[src/rtl/nbcac_5di_decoder_pipe.sv]
// Two-stage receive-side decoder for the 5-bit NBCAC crosstalk-avoidance bus.
// It also keeps a saturating count of adjacent opposite-direction wire transitions.
module nbcac_5di_decoder_pipe #(
  parameter int CNT_W = 8
) (
  input  logic             clk,
  input  logic             rst_n,
  input  logic             in_valid,
  output logic             in_ready,
  input  logic [7:1]       d_in,
  output logic             out_valid,
  input  logic             out_ready,
  output logic [4:0]       v_out,
  output logic             range_err,
  output logic [CNT_W-1:0] ft_cnt,
  input  logic             clr_cnt
);

  logic             s1_v;
  logic             s2_v;
  logic             adv1;
  logic             adv2;
  logic             accept;
  logic [5:0]       pa;
  logic [5:0]       pb;
  logic [5:0]       pa_next;
  logic [5:0]       pb_next;
  logic [5:0]       sum;
  logic [7:1]       prev_d;
  logic [7:1]       rise;
  logic [7:1]       fall;
  logic             ft_event;
  logic             cnt_sat;

  // Each stage advances when the stage after it is empty or draining this cycle.
  // The resulting out_ready -> in_ready path is combinational on purpose, so
  // there are no bubbles and the pipe sustains one word per clock.
  assign adv2      = !s2_v || out_ready;
  assign adv1      = !s1_v || adv2;
  assign in_ready  = adv1;
  assign accept    = in_valid && adv1;
  assign out_valid = s2_v;

  // Split the weighted sum across the two stages: d1,d2,d3 and d4..d7.
  // NOTE: every signal driven here gets a value on every path, so no latch is inferred.
  always_comb begin
    pa_next = {5'b0, d_in[1]}
            + (d_in[2] ? 6'd16 : 6'd0)
            + (d_in[3] ? 6'd10 : 6'd0);
    pb_next = (d_in[4] ? 6'd6 : 6'd0)
            + (d_in[5] ? 6'd4 : 6'd0)
            + (d_in[6] ? 6'd2 : 6'd0)
            + (d_in[7] ? 6'd2 : 6'd0);
  end

  assign sum = pa + pb;

  // Wire i and wire i+1 moving in opposite directions is the crosstalk worst case.
  assign rise     = ~prev_d & d_in;
  assign fall     = prev_d & ~d_in;
  assign ft_event = |((rise[6:1] & fall[7:2]) | (fall[6:1] & rise[7:2]));
  assign cnt_sat  = (ft_cnt == {CNT_W{1'b1}});

  // Stage 1: capture partial sums on accept; empty out when advancing without a new word.
  // NOTE: state is updated with non-blocking assignments so every register samples
  // pre-edge values regardless of the order the blocks are evaluated in.
  // NOTE: datapath registers are reset too, so v_out reads 0 straight out of reset.
  always_ff @(posedge clk or negedge rst_n) begin
    if (!rst_n) begin
      s1_v <= 1'b0;
      pa   <= 6'd0;
      pb   <= 6'd0;
    end else if (accept) begin
      s1_v <= 1'b1;
      pa   <= pa_next;
      pb   <= pb_next;
    end else if (adv1) begin
      s1_v <= 1'b0;
    end
  end

  // Stage 2: out-of-range words are still delivered, wrapped mod 32 and flagged.
  always_ff @(posedge clk or negedge rst_n) begin
    if (!rst_n) begin
      s2_v      <= 1'b0;
      v_out     <= 5'd0;
      range_err <= 1'b0;
    end else if (adv2) begin
      s2_v <= s1_v;
      if (s1_v) begin
        v_out     <= sum[4:0];
        range_err <= sum[5] || (sum > 6'd31);
      end
    end
  end

  // Transition monitor: history follows accepted words only; clear wins over increment.
  always_ff @(posedge clk or negedge rst_n) begin
    if (!rst_n) begin
      prev_d <= 7'b0;
    end else if (accept) begin
      prev_d <= d_in;
    end
  end

  always_ff @(posedge clk or negedge rst_n) begin
    if (!rst_n) begin
      ft_cnt <= '0;
    end else if (clr_cnt) begin
      ft_cnt <= '0;
    end else if (accept && ft_event && !cnt_sat) begin
      ft_cnt <= ft_cnt + 1'b1;
    end
  end

endmodule

[config.mk]
export PLATFORM = asap7
export DESIGN_NAME = nbcac_5di_decoder_pipe
export DESIGN_NICKNAME = d
export VERILOG_FILES = /design/src/rtl/nbcac_5di_decoder_pipe.sv
export SDC_FILE = /design/constraint.sdc
export NUM_CORES = 1
export LEC_CHECK = 0
export BUFFER_PORTS_ARGS = -buffer_cell BUFx2_ASAP7_75t_R
export CAP_MARGIN = 30
export CORE_MARGIN = 1
export CORE_UTILIZATION = 50
export CORNER = BC
export DETAILED_ROUTE_END_ITERATION = 12
export PLACE_DENSITY = 0.75
export SYNTH_ARGS = -nofsm -noshare
export SYNTH_HDL_FRONTEND = slang
export SYNTH_SLANG_ARGS = --single-unit
[constraint.sdc]
# times in ps, capacitances in fF
create_clock -name clk -period 480 [get_ports clk]
set_input_delay 24 -clock clk [delete_from_list [all_inputs] [get_ports clk]]
set_output_delay 24 -clock clk [all_outputs]
set_load 3 [all_outputs]
==> results_dict.tcl, run 1 <==
set metrics [dict create \
    status "finished clean" \
    dr_total_vias 1464 \
    maxCapViolCount 0 \
    rows 23 \
    finClkSkew_ps 3.48 \
    cp_max_fo 17 \
    hold_end "prev_d[7]" \
    m4_usage_pct 1.79 \
    grt_max_degree 27 \
    avgViaCountPerCell 5.86 \
    clockPowerShare_pct 21.4 \
    cpMaxStageDelayCell "DFFASRHQNx1" \
    synthCells 147 \
    power_density_nw_per_um2 7520 \
    multiInputGateArea_um2 10.0 \
    clkLatencyLatePin_ps 37 \
    ff2ff_setup_slack_ps 242 \
    regToRegEndpoint "ft_cnt[6]" \
    grt_overflow 0 \
    core-area_um2 40.2 \
    drv_slew 0 \
    critPathKind "flop to flop" \
    setup_viol 0 \
    grt_pass1_vias 1405 \
    numClockSinks 26 \
    final_net_count 219 \
    rsz0062_at_grt "no" \
    worst_pin_slew_ps 84.0 \
    p_sw_share_pct 34.8 \
    root_buffer "BUFx2" \
    die_area_um2 72.5 \
    fill_cells 231 \
    post_dp_cell_area_um2 25.3 \
    post-cts-setup-buffers 0 \
    postLayoutCellArea_um2 26.0 \
    drive_gt1_share_pct 30.4 \
    wirelength_um 346 \
    numCtsBuffers 3 \
    seqCellArea_um2 9.86 \
    fin_crit_ps 238 \
    crit_top_cell "OA31x2" \
    cts_buffer_depth 2 \
    cts_tree "done" \
    pre_cts_slack_ps 249 \
    p_switching_uw 68.1 \
    io_buffers 27 \
    h-tree-depth 1 \
    path_cells "OA31x2, OA31x2, OA31x2, AND5x1, AO21x1" \
    min_period_over_period_pct 49.6 \
    io_pins 28 \
    synth_area_um2 21.2 \
    hp-class "input pin to flop" \
    cp-end-kind "flop" \
    grt_pass1_wl_um 587 \
    ir_drop_uv 1890 \
    finalHoldViolations 0 \
    syn-mean-instance-area_um2 0.144 \
    die_h_um 8.52 \
    worstSetupStartpointType "flop" \
    grtUsageTotal_pct 6.50 \
    async_flop_share_pct 100 \
    start_util_pct 52.8 \
    worstHoldPathCells 2 \
    arrival_ps 263 \
    grtUsagem2_pct 13.3 \
    hpwl_um 279 \
    drt_iter0_drc 12 \
    ys_ff_latch 26 \
    r2r_cells 5 \
    fin_setup_tns_ps 0 \
    holdCritStartpoint "d_in[7]" \
    cp.buffers_inverters 0 \
    power_frac_seq_pct 44.6 \
    path_clk_slew_ps 32 \
    slowest_delay_ps 60 \
    synth.distinct_cells 26 \
    setup_ws_ps 242 \
    ys.flop_type "DFFASRHQNx1" \
    grt-busiest-layer "M3" \
    required_ps 504 \
    grtUsagem3_pct 13.9 \
    p_leak_nw 11.8 \
    r2r-start "s1_v" \
    fmax_mhz 4200 \
    power_frac_comb_pct 33.9 \
    cp_top_family "compound AO/OA/AOI/OAI gates" \
    ys_warn_count 1 \
    slew_headroom_pct 73.8 \
    area_delta_synth_final_pct 22.6 \
    drc_errors 0 \
    die_x_um 8.52 \
    gp_congestion 0.476 \
    n_antenna_cell 0 \
    wl_per_cell_um 1.38 \
    intPower_uw 128 \
    ys_seq_area_share_pct 46.4 \
    postRouteAntennaNets 0 \
    drt_first_pass_iters 2 \
]
through the flow:
step	power [mW]	utilization [%]	hold WS [ps]	cells
final	0.196	64.7	3.82	250
after global routing	0.203	64.7	1.69	250
after CTS	0.198	64.7	2.98	250
after detailed placement	0.155	62.8	37.0	241
after global placement	0.154	62.8	36.2	241
after floorplan	0.140	-	7.10	172
timing repair:
action                     CTS  global route
resized for setup            0             0
hold buffers                 5             0
setup endpoints to repair    0             0
hold endpoints to repair    30             0
sequential cells by signal, indices dropped and copies added, names as in the netlist:
signal	count
ft_cnt	8
out_valid	1
pb	3
prev_d	7
range_err	1
s1_v	1
v_out	5
power by group through the flow:
stage               Clock [mW]  Sequential [mW]  Combinational, mW
finish                  0.0420           0.0873             0.0665
CTS                     0.0432           0.0875             0.0669
global route            0.0450           0.0881             0.0697
detailed placement           0           0.0895             0.0659
global placement             0           0.0891             0.0652
floorplan                    0           0.0873             0.0532
layer usage:
| metal | wire length, um | share of wire (%) |
|---|---|---|
| M2 | 123 | 36 |
| M3 | 181 | 52 |
| M4 | 24 | 6.9 |
| M5 | 16 | 4.6 |
| M6 | 0 | 0 |
| M7 | 0 | 0 |
cell families after synthesis:
family	share of synthesized area [%]
simple gates	21.4
compound gates	21.8
flops	46.4
buf+inv	6.04
xor+xnor	2.27
fa+ha+maj	1.92
other cells	0.206
synthesized netlist by cell type (3+ instances only):
master,instances,area [um2]
BUFx2,3,0.219
DFFASRHQNx1,26,9.86
OAI21x1,3,0.350
OA21x2,3,0.306
NAND2x1,7,0.612
AO21x1,17,1.49
AND2x2,13,1.14
NOR2x1,16,1.40
OR3x1,4,0.350
AO22x1,7,0.919
AOI21x1,4,0.467
INVx1,21,0.919
OA31x2,3,0.656
OAI22x1,3,0.437
worst register-to-register path: cells and delay by family, from the launching register on:
family	cells	stage delay [ps]
AOI/OAI and AO/OA	4	131
DFF	1	60
and+or+nand+nor	1	35
final cells by class:
cell class / instances / area share (%)
multi-input combinational: 95 / 38.6
sequential: 26 / 37.9
timing repair buffer: 32 / 8.96
tap: 46 / 5.15
tie: 26 / 4.37
inverter: 21 / 3.53
clock buffer: 4 / 1.51
cell usage in the layout (no fill, tap or decap), drive strengths merged, types with 7 or more instances in the layout:
cell type,count
AND2,13
AO21,17
AO22,7
BUF,36
DFFASRHQN,26
INV,21
NAND2,7
NOR2,16
TIEHI,26
worst max-delay path by stage:
stage | cells past startpoint | to | from
final | 5 | ft_cnt[6] | s1_v
after global routing | 5 | ft_cnt[6] | s1_v
after CTS | 5 | ft_cnt[6] | s1_v
after detailed placement | 5 | ft_cnt[6] | s1_v
after global placement | 5 | ft_cnt[6] | s1_v
after floorplan | 6 | ft_cnt[4] | s1_v
Note: power is estimated with default switching activity, not from simulation.
==> inputs of run 2 (changes only) <==
Clock period 480 ps to 240 ps, I/O delays scaled along.
==> run 2 against run 1 <==
Cell count grew 3.6%. Register-to-register slack worse by 210 ps. First-iteration DRC count shrank 17%. Largest cell class unchanged.
==> results_dict.tcl, run 2 (same netlist as run 1, synthesis figures left out) <==
set metrics [dict create \
    status "finished clean" \
    io_pins 28 \
    drv_slew 0 \
    maxCapViolCount 0 \
    hold_ws_ps 1.60 \
    critPathKind "flop to flop" \
    grt_pass1_vias 1456 \
    rows 23 \
    die_h_um 8.52 \
    grt_pass1_wl_um 625 \
    worstSetupStartpointType "flop" \
    area_delta_synth_final_pct 25.3 \
    pre_cts_slack_ps 34.7 \
    root_buffer "BUFx2" \
    arrival_ps 235 \
    r2r-start "s1_v" \
    ff2ff_setup_slack_ps 29 \
    final_cells 259 \
    post-cts-setup-buffers 0 \
    clkLatencyLatePin_ps 36 \
    numClockSinks 26 \
    p_leak_nw 12.1 \
    final_common_cell "BUFx2" \
    min_period_over_period_pct 87.9 \
    final_net_count 229 \
    drt_iter0_drc 10 \
    regToRegEndpoint "ft_cnt[6]" \
    fin_setup_tns_ps 0 \
    setup_viol 0 \
    dr_total_vias 1510 \
    mostFrequentLayoutCells "BUFx2, DFFASRHQNx1, TIEHIx1" \
    largest_register_ffs 8 \
    cp-end-kind "flop" \
    drt_first_pass_iters 2 \
    worst_pin_slew_ps 90.5 \
    cts-resized-gates 0 \
    dp.cells 242 \
    fin_crit_ps 211 \
    fmax_mhz 4740 \
    path_clk_slew_ps 32 \
    die_area_um2 72.5 \
    cts_buffer_depth 2 \
    drc_errors 0 \
    n_antenna_cell 0 \
    io_buffers 27 \
    h-tree-depth 1 \
    finalHoldViolations 0 \
    die_x_um 8.52 \
    wl_per_cell_um 1.45 \
    hp-class "input pin to async pin" \
    hpwl_um 297 \
    slew_headroom_pct 71.7 \
    required_ps 264 \
    setup_ws_ps 29.0 \
    numCtsBuffers 3 \
    grt_overflow 0 \
    postRouteAntennaNets 0 \
    grt_max_degree 27 \
    avgViaCountPerCell 5.83 \
    power_density_nw_per_um2 14200 \
    top_regs "ft_cnt: 8 flops, prev_d: 7 flops, v_out: 5 flops" \
    start_util_pct 52.8 \
    drive_gt1_share_pct 33.3 \
    grtUsageTotal_pct 6.88 \
    regMostFlops "ft_cnt" \
    total_power_uw 377 \
    cp_max_fo 14 \
    r2r_cells 5 \
    core-area_um2 40.2 \
    rsz0062_at_grt "no" \
    hold_buffers 13 \
    wirelength_um 376 \
    ir_drop_uv 4500 \
    cts_tree "done" \
    gp_congestion 0.528 \
    finClkSkew_ps 3.54 \
]
run 2: worst max-delay path, stage by stage, from the launching register on:
cell	delay, ps
DFFASRHQNx1	61
OA31x2	32
OA31x2	21
OA31x2	39
AND5x1	33
AO21x1	12
run 2: per-stage QoR:
step,cell area (um2),util (%)
final,26.6,66.1
after global placement,25.4,63.0
after CTS,26.5,65.9
after global routing,26.6,66.1
after floorplan,22.3,-
after detailed placement,25.4,63.0
run 2: worst max-delay path by stage:
stage / end / startpoint
finish: ft_cnt[6] / s1_v
CTS: ft_cnt[6] / s1_v
detailed placement: ft_cnt[6] / s1_v
global placement: ft_cnt[6] / s1_v
global route: ft_cnt[6] / s1_v
floorplan: ft_cnt[4] / s1_v
run 2: layout make-up:
type                            instances  area [um2]
Tie cell                               26        1.14
Multi-Input combinational cell         95        10.0
Fill cell                             224        13.6
Inverter                               21       0.919
Tap cell                               46        1.34
Clock buffer                            3       0.219
Sequential cell                        26        9.86
Timing Repair Buffer                   42        3.08
run 2: power breakdown:
group	leakage, nW	internal [mW]	switching [mW]	total (mW)
Sequential	2.92	0.153	0.0219	0.175
Combinational	9.08	0.0691	0.0682	0.137
Clock	0.130	0.0173	0.0475	0.0648
Total	12.1	0.240	0.138	0.377
run 2: per-layer routing:
metal	global-route usage [%]	wire length [um]	up-vias
M1	-	-	586
M4	1.73	27	19
M2	14.5	136	833
M7	0	0	-
M6	0	0	0
M3	15.0	199	72
M5	2.13	13	0
